File: src/rtl/otp_mem_backdoor_arb.sv
// Arbitrates the OTP emulation's backing RAM port against a host backdoor and a zeroize sequencer.
// OTP has absolute priority and fixed one-cycle read latency; host and clear yield to it.
module otp_mem_backdoor_arb #(
  parameter int Width = 16,
  parameter int Depth = 1024,
  localparam int AddrWidth = (Depth > 1) ? $clog2(Depth) : 1
) (
  input  logic                 clk_i,
  input  logic                 rst_ni,
  input  logic                 otp_en_i,
  input  logic                 otp_we_i,
  input  logic [AddrWidth-1:0] otp_addr_i,
  input  logic [Width-1:0]     otp_wdata_i,
  output logic [Width-1:0]     otp_rdata_o,
  input  logic                 host_req_i,
  input  logic                 host_we_i,
  input  logic [AddrWidth-1:0] host_addr_i,
  input  logic [Width-1:0]     host_wdata_i,
  output logic                 host_gnt_o,
  output logic                 host_rvalid_o,
  output logic [Width-1:0]     host_rdata_o,
  output logic                 host_err_o,
  input  logic                 lock_i,
  input  logic                 clr_req_i,
  output logic                 clr_busy_o,
  output logic                 clr_done_o,
  output logic                 ram_en_o,
  output logic                 ram_we_o,
  output logic [AddrWidth-1:0] ram_addr_o,
  output logic [Width-1:0]     ram_wdata_o,
  input  logic [Width-1:0]     ram_rdata_i
);

  typedef enum logic [1:0] {
    IdleSt  = 2'd0,
    ClearSt = 2'd1
  } state_e;

  typedef enum logic [1:0] {
    TagNone = 2'd0,
    TagOtp  = 2'd1,
    TagHost = 2'd2
  } tag_e;

  localparam logic [AddrWidth-1:0] LastAddr = AddrWidth'(Depth - 1);

  state_e               state_q, state_d;
  logic [AddrWidth-1:0] cnt_q, cnt_d;
  tag_e                 tag_q, tag_d;
  logic                 err_q, err_d;
  logic                 done_q, done_d;
  logic                 clr_start;
  logic                 host_wr_refused;

  always_comb begin
    // NOTE: every signal written here gets a default first, so no path can infer a latch.
    state_d     = state_q;
    cnt_d       = cnt_q;
    tag_d       = TagNone;
    err_d       = 1'b0;
    done_d      = 1'b0;
    ram_en_o    = 1'b0;
    ram_we_o    = 1'b0;
    ram_addr_o  = '0;
    ram_wdata_o = '0;

    clr_start       = (state_q == IdleSt) && clr_req_i && !lock_i;
    host_gnt_o      = host_req_i && !otp_en_i && (state_q == IdleSt) && !clr_start;
    host_wr_refused = host_we_i && lock_i;

    unique case (state_q)
      IdleSt: begin
        if (clr_start) begin
          state_d = ClearSt;
          cnt_d   = '0;
        end
      end
      ClearSt: begin
        // A reset cycle must not zero the word at the current count.
        if (!otp_en_i && rst_ni) begin
          ram_en_o = 1'b1;
          ram_we_o = 1'b1;
          ram_addr_o = cnt_q;
          if (cnt_q == LastAddr) begin
            state_d = IdleSt;
            done_d  = 1'b1;
          end else begin
            cnt_d = cnt_q + 1'b1;
          end
        end
      end
      default: state_d = IdleSt;
    endcase

    if (host_gnt_o) begin
      tag_d = TagHost;
      err_d = host_wr_refused;
      if (!host_wr_refused) begin
        ram_en_o    = 1'b1;
        ram_we_o    = host_we_i;
        ram_addr_o  = host_addr_i;
        ram_wdata_o = host_we_i ? host_wdata_i : '0;
      end
    end

    if (otp_en_i) begin
      tag_d       = TagOtp;
      ram_en_o    = 1'b1;
      ram_we_o    = otp_we_i;
      ram_addr_o  = otp_addr_i;
      ram_wdata_o = otp_wdata_i;
    end
  end

  always_ff @(posedge clk_i) begin
    // NOTE: state registers use non-blocking assignments so all flops update from pre-edge values.
    if (!rst_ni) begin
      state_q <= IdleSt;
      cnt_q   <= '0;
      tag_q   <= TagNone;
      err_q   <= 1'b0;
      done_q  <= 1'b0;
    end else begin
      state_q <= state_d;
      cnt_q   <= cnt_d;
      tag_q   <= tag_d;
      err_q   <= err_d;
      done_q  <= done_d;
    end
  end

  assign otp_rdata_o   = ram_rdata_i;
  assign host_rdata_o  = ram_rdata_i;
  assign host_rvalid_o = (tag_q == TagHost);
  assign host_err_o    = err_q;
  assign clr_busy_o    = (state_q == ClearSt);
  assign clr_done_o    = done_q;

endmodule

File: config.mk
export PLATFORM = ihp-sg13g2
export DESIGN_NAME = otp_mem_backdoor_arb
export DESIGN_NICKNAME = d
export VERILOG_FILES = /design/src/rtl/otp_mem_backdoor_arb.sv
export SDC_FILE = /design/constraint.sdc
export NUM_CORES = 1
export LEC_CHECK = 0
export ABC_AREA = 1
export BUFFER_PORTS_ARGS = -buffer_cell sg13g2_buf_2
export CAP_MARGIN = 20
export CORE_MARGIN = 20
export CORE_UTILIZATION = 40
export CTS_BUF_LIST = sg13g2_buf_8 sg13g2_buf_16
export CTS_CLUSTER_DIAMETER = 100
export CTS_CLUSTER_SIZE = 4
export DETAILED_ROUTE_END_ITERATION = 10
export GPL_ROUTABILITY_DRIVEN = 1
export PLACE_DENSITY = 0.91
export SLEW_MARGIN = 20
export SYNTH_ARGS = -nofsm -noshare
export SYNTH_HDL_FRONTEND = slang
export SYNTH_SLANG_ARGS = --single-unit
export TNS_END_PERCENT = 30
File: constraint.sdc
create_clock -name clk_i -period 1.6 [get_ports clk_i]
set_input_delay 0.16 -clock clk_i [delete_from_list [all_inputs] [get_ports clk_i]]
set_output_delay 0.16 -clock clk_i [all_outputs]
set_load 0.05 [all_outputs]
==> flow_metrics.tcl, run 1 <==
set metrics [dict create \
    syn_inst 228 \
    syn_area_per_cell_sq_um 10.47 \
    ys_ff_latch 15 \
    first_pass_iters 4 \
    synth_compound_area_frac 0.1853 \
    htreeDepth 2 \
    ant_nets 0 \
    antenna_found_initial 0 \
    cts_tree "done" \
    ys_seq_area_frac 0.3078 \
    tns_ps 0 \
    ir_drop_mv 2.182 \
    synthFlopType "dfrbpq_1" \
    place_congestion 0.6041 \
    drtIter0Drc 74 \
    worstMarginPinSlew_ps 205.9 \
    period_needed_ps 1451 \
    power.leakage_uw 0.1546 \
    end_kind "output pin" \
    cp_max_fo 8 \
    post-route-drc-count 0 \
    core_region_area_sq_um 5516 \
    cts_buffer_depth 2 \
    max_clock_freq_mhz 689.3 \
    drive_gt1_frac 0.3480 \
    clkSlewWorstSetupHoldPaths_ps 20 \
    pre_cts_ws_ps 37.25 \
    antenna_cells 0 \
    cp.arrival_ps 1290 \
    yosys.cell_count.top_type "inv_1" \
    cap_viol_max_count 0 \
    status "complete, no violations" \
    ios 141 \
    critPathLaunchType "flip-flop" \
    worstHoldPathType "input port to flip-flop" \
    grt_pass1_vias 1517 \
    netlist.area_leader.share 0.3078 \
    stdcell_count 319 \
    synth_comb_area_leader "simple AND/OR/NAND/NOR gates" \
    row_count 19 \
    cts_root_buf "buf_8" \
    avgViaCountPerCell 5.053 \
    yosysWarnings 1 \
    timing.final.ws_setup_ps 149.3 \
    vias 1612 \
    critPathRequiredTime_ps 1440 \
    io_buffers 92 \
    drt-total-wl_um 6956 \
    final-setup-viol-count 0 \
    drv_slew 0 \
    synth_cell_types 19 \
    finClkSkew_ps 3.734 \
    nWellTaps 0 \
    synth-simple-area-share 0.2812 \
    layout.nets 394 \
    synth_area_leader_cell "dfrbpq_1" \
    drv_fanout 0 \
    grt.total_usage 0.06732 \
    dp.cells 307 \
    die-area_sq_um 13750 \
    fillers 332 \
    synth_area_leaders "dfrbpq_1 31%, nand2_1 13%, buf_1 11%, inv_1 10%, o21ai_1 9.9%" \
    fin_crit_sh 0.9067 \
    synthXorXnorAreaFrac 0 \
    wl_per_cell_um 21.81 \
    grt_pass1_wl_um 10040 \
    final_hold_viol_count 0 \
    grt.overflow.total 0 \
    fp.dieW_um 117.3 \
    synthTopCellsByCount "44 x inv_1, 42 x nand2_1, 37 x buf_1" \
    synth_area_sq_um 2388 \
    maxSlewHeadroom 0.9179 \
    power_density_nw_per_um2 348.6 \
    crit_type "flip-flop to output pin" \
    place_hpwl_um 5916 \
    syn2layout_area_growth_pct 38.37 \
    grt_max_degree 9 \
    holdBufCountCts 0 \
    synthMuxAreaShare 0 \
    cts_buffers 5 \
    clock_sinks 15 \
    clk_latency_ps 140 \
    rsz0062_at_grt "false" \
    die_h_um 117.3 \
    start_util 0.4329 \
]
## critical path, stage by stage (launching register included)
cell and delay (ps):
dfrbpq_2 190, a21oi_2 80, nand3_1 200, inv_4 50, nand2_2 60, inv_2 70
nand2_2 70, buf_1 150, o21ai_1 120, buf_2 180
## metal layers
layer | up-vias | track usage | wire length (um)
Metal1 | 853 | - | -
Metal2 | 714 | 0.1373 | 3069
Metal3 | 37 | 0.1314 | 3728
Metal4 | 8 | 0.0003425 | 146
Metal5 | - | 0 | 12
## layout by cell type (no fill, tap or decap), drive strengths merged
| master | instances |
|---|---|
| dfrbpq | 15 |
| a21oi | 12 |
| nand3b | 1 |
| buf | 113 |
| nor3 | 4 |
| inv | 47 |
| nand2 | 48 |
| and2 | 1 |
| a22oi | 9 |
| tiehi | 15 |
| nand3 | 9 |
| nor2 | 16 |
| nor2b | 3 |
| o21ai | 26 |
## through the flow
| stage | power, uW | instance area [sq um] | hold slack, ps | utilization |
|---|---|---|---|---|
| final | 1152 | 3304 | 219.6 | 0.5990 |
| after global routing | 1199 | 3304 | 218.8 | 0.5990 |
| after CTS | 1155 | 3268 | 216.5 | 0.5924 |
| after detailed placement | 803.2 | 3133 | 297.9 | 0.5681 |
| after global placement | 797.8 | 3133 | 298.6 | 0.5681 |
| after floorplan | 780.9 | 2509 | 273.8 | - |
## cell type report
cell class                 count  area [sq um]  area share
timing repair buffer         108         958.0      0.2900
multi-input combinational    129          1119      0.3388
clock buffer                   5         117.9     0.03569
tie                           15         108.9     0.03295
sequential                    15         736.6      0.2230
clock inverter                 3         16.33    0.004942
inverter                      44         246.8     0.07468
## final timing paths
check,from,endpoint,slack (ps),cells past startpoint
setup / recovery,state_q[0],ram_wdata_o[4],150,9
hold / removal,lock_i,host_err_o,220,3
setup reg to reg,cnt_q[2],cnt_q[5],180,10
hold reg to reg,cnt_q[9],cnt_q[9],300,2
## power breakdown
| group | internal [uW] | total (uW) | switching (uW) |
|---|---|---|---|
| Clock | 235 | 347 | 112 |
| Combinational | 97.3 | 276 | 179 |
| Sequential | 523 | 528 | 5.15 |
| Total | 856 | 1150 | 296 |
## sequential cells by signal, summed over array words and instances (netlist names)
signal,flops
cnt_q,10
tag_q,2
clr_done_o,1
host_err_o,1
state_q,1
## logic make-up after synthesis
logic type	Yosys count
buffers and inverters	83
DFF	15
and+or+nand+nor	82
other	1
AOI/OAI and AO/OA	47
## repair_timing
action | in CTS | in global routing
setup buffers | 0 | 4
resized for setup | 0 | 2
hold endpoints to repair | 0 | 0
endpoints found under the setup margin | 0 | 5
Note: power is estimated with default switching activity, not from simulation.
==> inputs of run 2 (changes only) <==
--- a/config.mk
+++ b/config.mk
@@ -8,14 +8,17 @@
 export ABC_AREA = 1
 export BUFFER_PORTS_ARGS = -buffer_cell sg13g2_buf_2
 export CAP_MARGIN = 20
+export CELL_PAD_IN_SITES_DETAIL_PLACEMENT = 0
+export CELL_PAD_IN_SITES_GLOBAL_PLACEMENT = 1
+export CORE_ASPECT_RATIO = 1.75
 export CORE_MARGIN = 20
-export CORE_UTILIZATION = 40
+export CORE_UTILIZATION = 25
 export CTS_BUF_LIST = sg13g2_buf_8 sg13g2_buf_16
 export CTS_CLUSTER_DIAMETER = 100
 export CTS_CLUSTER_SIZE = 4
 export DETAILED_ROUTE_END_ITERATION = 10
 export GPL_ROUTABILITY_DRIVEN = 1
-export PLACE_DENSITY = 0.91
+export PLACE_DENSITY = 0.89
 export SLEW_MARGIN = 20
 export SYNTH_ARGS = -nofsm -noshare
 export SYNTH_HDL_FRONTEND = slang
==> run 2 against run 1 <==
Effect of this change: hold slack gained 6.0 ps; first-iteration DRC count down 19%; largest cell class unchanged; sequential share of layout area decreased by 0.085 points; setup slack worse by 40 ps; sequential cell count unchanged.
==> flow_metrics.tcl, run 2 (synthesized netlist as in run 1, its figures left out) <==
set metrics [dict create \
    maxSlewHeadroom 0.9185 \
    grt_max_degree 9 \
    power_frac_clock 0.307 \
    wl_per_cell_um 22.80 \
    grt.overflow.total 0 \
    vias 1557 \
    r2r_setup_slack_ps 110 \
    cp_max_fo 8 \
    switching_share 0.2618 \
    drt-total-wl_um 7272 \
    power_density_nw_per_um2 349.5 \
    antenna_found_initial 0 \
    grt_pass1_wl_um 10300 \
    finClkSkew_ps 4.489 \
    final_cell_area_sq_um 3317 \
    place_congestion 0.5560 \
    io_buffers 92 \
    die_h_um 169.3 \
    worstHoldPathType "input port to flip-flop" \
    final_cell_mix "93 x buf_2, 45 x inv_1, 41 x nand2_1, 26 x o21ai_1, 16 x nor2_1" \
    cp.arrival_ps 1510 \
    largest_reg_flops 10 \
    hold_depth 3 \
    r2r_start "cnt_q[0]" \
    cp-startpoint "cnt_q[0]" \
    drv_fanout 0 \
    timing.final.ws_setup_ps 109.1 \
    r2r_cells 11 \
    syn2layout_area_growth_pct 38.91 \
    first_pass_iters 4 \
    holdBufCountCts 0 \
    core_region_area_sq_um 9161 \
    final_hold_viol_count 0 \
    antenna_cells 0 \
    largest-register "cnt_q" \
    nWellTaps 0 \
    die-area_sq_um 19280 \
    drtIter0Drc 60 \
    power.leakage_uw 0.3760 \
    max_clock_freq_mhz 670.7 \
    drv_slew 0 \
    row_count 33 \
    cts_buffer_depth 2 \
    cts_root_buf "buf_8" \
    cts_buffers 5 \
    start_util 0.2606 \
    end_kind "flip-flop" \
    grt.total_usage 0.05074 \
    grt_pass1_vias 1489 \
    crit_path_end "cnt_q[4]" \
    cap_viol_max_count 0 \
    fin_crit_sh 0.9318 \
    clkSlewWorstSetupHoldPaths_ps 30 \
    place_hpwl_um 6310 \
    post-route-drc-count 0 \
    status "complete, no violations" \
    htreeDepth 2 \
    fp.dieW_um 113.9 \
    pre_cts_ws_ps 81.59 \
    netSwitchingPower_uw 303.5 \
    ir_drop_mv 2.685 \
    final-setup-viol-count 0 \
    seqPwrFrac 0.456 \
    cts_tree "done" \
    comb_power_share 0.237 \
    layout_commonest_cell "buf_2" \
    crit_type "flip-flop to flip-flop" \
    rr_endpoint "cnt_q[4]" \
    power.internal_uw 855.3 \
    critPathLaunchType "flip-flop" \
    avgViaCountPerCell 4.881 \
    drive_gt1_frac 0.3574 \
    clock_sinks 15 \
    place_area_sq_um 3150 \
    clk_latency_ps 140 \
    worstMarginPinSlew_ps 204.4 \
    ios 141 \
    ant_nets 0 \
    critPathRequiredTime_ps 1620 \
    layout.nets 394 \
    fillers 649 \
    top_regs "cnt_q: 10 flops, tag_q: 2 flops" \
    period_needed_ps 1491 \
]
## run 2: what timing repair did
item                       CTS  global route
gates resized for setup      0             1
setup endpoints to repair    0            11
setup buffers                0             3
## run 2: worst max-delay path: stages, from the launching register on
cell      delay, ps
dfrbpq_1        210
nand2_2          90
nor3_2          130
nand3_1         110
buf_4           100
nor3_2          120
nand3_1         150
nand2_2          60
nand2_2         130
buf_2           150
nand2_2          30
nor2b_2          90
## run 2: how the worst min path moves through the flow
stage               startpoint         end  slack (ps)
floorplan            host_we_i  host_err_o         270
global placement    state_q[0]  state_q[0]         290
detailed placement  state_q[0]  state_q[0]         290
CTS                     lock_i  host_err_o         220
global route            lock_i  host_err_o         230
finish                  lock_i  host_err_o         230
## run 2: power by group through the flow
stage	clock, uW	combinational (uW)	sequential, uW
2_1_floorplan	0	246	535
3_3_place_gp	0	272	532
3_5_place_dp	0	274	532
4_1_cts	363	274	528
5_1_grt	376	296	528
6_report	356	275	528
## run 2: layout make-up
class / count / area [sq um] / share of cell area
flip-flops and latches: 15 / 736.6 / 0.2221
clock inverters: 3 / 16.33 / 0.004923
multi-input cells: 129 / 1123 / 0.3386
tie cells: 15 / 108.9 / 0.03282
inverters: 44 / 246.8 / 0.07440
repair buffers: 108 / 967.1 / 0.2916
clock buffers: 5 / 117.9 / 0.03556
## run 2: metrics by stage
step	hold slack (ps)	util	TNS, ps	power, uW	std cells
after floorplan	273.8	-	0	780.9	242
after global placement	288.4	0.3438	0	803.9	308
after detailed placement	294.6	0.3438	0	805.8	308
after CTS	222.0	0.3585	0	1166	316
after global routing	231.2	0.3621	-5.095	1200	319
final	225.6	0.3621	0	1159	319
## run 2: routing by layer
metal | track usage | up-vias | wire [um]
Metal5 | 0 | - | 0
Metal4 | 0.001716 | 0 | 171
Metal3 | 0.07740 | 33 | 3227
Metal2 | 0.1294 | 671 | 3873
Metal1 | - | 853 | -
==> inputs of run 3 (changes only) <==
--- a/config.mk
+++ b/config.mk
@@ -5,14 +5,14 @@
 export SDC_FILE = /design/constraint.sdc
 export NUM_CORES = 1
 export LEC_CHECK = 0
-export ABC_AREA = 1
+export ABC_AREA = 0
 export BUFFER_PORTS_ARGS = -buffer_cell sg13g2_buf_2
 export CAP_MARGIN = 20
 export CELL_PAD_IN_SITES_DETAIL_PLACEMENT = 0
 export CELL_PAD_IN_SITES_GLOBAL_PLACEMENT = 1
 export CORE_ASPECT_RATIO = 1.75
 export CORE_MARGIN = 20
-export CORE_UTILIZATION = 25
+export CORE_UTILIZATION = 27
 export CTS_BUF_LIST = sg13g2_buf_8 sg13g2_buf_16
 export CTS_CLUSTER_DIAMETER = 100
 export CTS_CLUSTER_SIZE = 4
==> run 3 against run 2 <==
Effect of this change: clock skew fell by 1.6 ps; synthesized cell count fell by 0.88%; clock-buffer cell count did not move; die area rose by 1.0%; critical endpoint is now ram_addr_o[8]; highest routed layer is now Metal5.
==> flow_metrics.tcl, run 3 <==
set metrics [dict create \
    synthFlopType "dfrbpq_1" \
    place_area_sq_um 3335 \
    netSwitchingPower_uw 276.2 \
    ant_nets 0 \
    ys_seq_area_frac 0.2809 \
    worstPathCellList "buf_1, nand3b_1, nor2_1, a221oi_1, inv_1, buf_2" \
    die-area_sq_um 19470 \
    first_pass_iters 4 \
    layout_commonest_cell "buf_2" \
    syn2layout_area_growth_pct 32.18 \
    netlist.area_leader.share 0.2809 \
    cts_buffer_depth 2 \
    rsz0062_at_grt "false" \
    grt.overflow.total 0 \
    synth_cell_types 26 \
    period_needed_ps 1383 \
    grt_max_degree 9 \
    wl_metal4_um 183 \
    power_density_nw_per_um2 322.6 \
    drv_slew 0 \
    fillers 642 \
    start_util 0.2837 \
    cp.arrival_ps 1220 \
    largest_reg_flops 10 \
    fin_crit_sh 0.8644 \
    maxSlewHeadroom 0.8998 \
    wl_per_cell_um 23.69 \
    cpPeakStageDelay_ps 270 \
    clk_latency_ps 140 \
    power_frac_clock 0.305 \
    status "complete, no violations" \
    post-route-drc-count 0 \
    syn_inst 226 \
    io_buffers 92 \
    critPathSlowestCell "nand3b_1" \
    yosysWarnings 1 \
    max_clock_freq_mhz 723.1 \
    synthTopCellsByCount "38 x buf_1, 30 x inv_1, 27 x nand2_1" \
    ys_ff_latch 15 \
    grt_pass1_vias 1639 \
    ios 141 \
    worstMarginPinSlew_ps 251.3 \
    multi_input_area_sq_um 1355 \
    comb_power_share 0.231 \
    cap_viol_max_count 0 \
    seq_area_sq_um 734.8 \
    cp_max_fo 8 \
    crit_type "flip-flop to output pin" \
    drtIter0Drc 56 \
    fp.dieW_um 114.4 \
    metal3RoutedLength_um 3229 \
    drive_gt1_frac 0.3205 \
    stdcell_count 312 \
    grt_pass1_wl_um 11280 \
    syn_area_per_cell_sq_um 11.58 \
    place_congestion 0.5726 \
    layout.nets 389 \
    final_hold_viol_count 0 \
    final_cell_area_sq_um 3458 \
    top_regs "cnt_q: 10 flops, tag_q: 2 flops" \
    tns_ps 0 \
    final-setup-viol-count 0 \
    worstHoldPathType "input port to flip-flop" \
    drt-total-wl_um 7392 \
    synth_area_leaders "dfrbpq_1 28%, buf_1 11%, a221oi_1 9.4%, o21ai_1 7.6%, nand2_1 7.5%" \
    place_hpwl_um 6384 \
    seqPwrFrac 0.464 \
    nWellTaps 0 \
    vias 1632 \
    power.leakage_uw 0.3699 \
    finalPower_uw 1116 \
    cts_resized 0 \
    antenna_cells 0 \
    avgViaCountPerCell 5.231 \
    cts_root_buf "buf_8" \
    drv_fanout 0 \
    switching_share 0.2476 \
    metal2Wirelength_um 3942 \
    die_h_um 170.2 \
    row_count 33 \
    end_kind "output pin" \
    cts_tree "done" \
    cts_buffers 5 \
    clock_sinks 15 \
    htreeDepth 2 \
    holdBufCountCts 0 \
    grt.total_usage 0.05315 \
    finClkSkew_ps 2.936 \
    critPathRequiredTime_ps 1440 \
    antenna_found_initial 0 \
    synth_area_sq_um 2616 \
    ir_drop_mv 1.455 \
    yosys.cell_count.top_type "buf_1" \
    power.internal_uw 839.2 \
    clkSlewWorstSetupHoldPaths_ps 20 \
    dp.cells 306 \
    largest-register "cnt_q" \
    critPathLaunchType "flip-flop" \
    final_cell_mix "92 x buf_2, 31 x inv_1, 27 x nand2_1, 22 x o21ai_1, 19 x buf_1" \
    synth_area_leader_cell "dfrbpq_1" \
    core_region_area_sq_um 9221 \
    post-cts-setup-buffers 0 \
]
run 3: routing by layer:
metal | share of wire | track usage | up-vias
Metal1 | - | - | 904
Metal2 | 0.53 | 0.1336 | 684
Metal3 | 0.44 | 0.08306 | 42
Metal4 | 0.025 | 0.001214 | 2
Metal5 | 0.0049 | 0 | -
run 3: critical path: cells and delay by family, from the launching register on:
| kind | cells | cell delay (ps) |
|---|---|---|
| DFF | 1 | 210 |
| and+or+nand+nor | 2 | 430 |
| AOI/OAI and AO/OA | 1 | 70 |
| buffers and inverters | 3 | 380 |
run 3: path summary, 6_finish.rpt:
check	startpoint	to	slack, ps	cells after the start
setup / recovery	state_q[0]	ram_addr_o[8]	220	6
hold reg to reg	cnt_q[9]	cnt_q[9]	320	2
hold / removal	host_we_i	host_err_o	270	3
setup reg to reg	state_q[0]	cnt_q[1]	380	6
run 3: stage by stage:
| step | utilization | hold WS [ps] | setup WS (ps) |
|---|---|---|---|
| 5_1_grt | 0.3750 | 284.8 | 70.67 |
| 3_3_place_gp | 0.3617 | 293.6 | 284.1 |
| 2_1_floorplan | - | 251.3 | 153.7 |
| 3_5_place_dp | 0.3617 | 311.5 | 249.3 |
| 4_1_cts | 0.3750 | 273.3 | 201.1 |
| 6_report | 0.3750 | 274.8 | 217.0 |
run 3: cell type report:
| cell class | count | area share |
|---|---|---|
| repair buffers | 111 | 0.2812 |
| tie cells | 15 | 0.03148 |
| flip-flops and latches | 15 | 0.2125 |
| clock inverters | 1 | 0.001574 |
| multi-input cells | 135 | 0.3919 |
| clock buffers | 5 | 0.03410 |
| inverters | 30 | 0.04722 |
run 3: cell families after synthesis:
family	after synthesis	synth area share
AND/OR/NAND/NOR	85	0.2982
buffers and inverters	75	0.1983
AO/OA/AOI/OAI	48	0.2060
flip-flops	15	0.2809
multiplexers	2	0.01387
other	1	0.002774
run 3: power groups by stage:
stage / registers, uW / logic, uW / clock network [uW]
floorplan: 524 / 238 / 0
global placement: 522 / 258 / 0
detailed placement: 522 / 260 / 0
CTS: 518 / 260 / 347
global route: 518 / 279 / 363
finish: 518 / 258 / 340
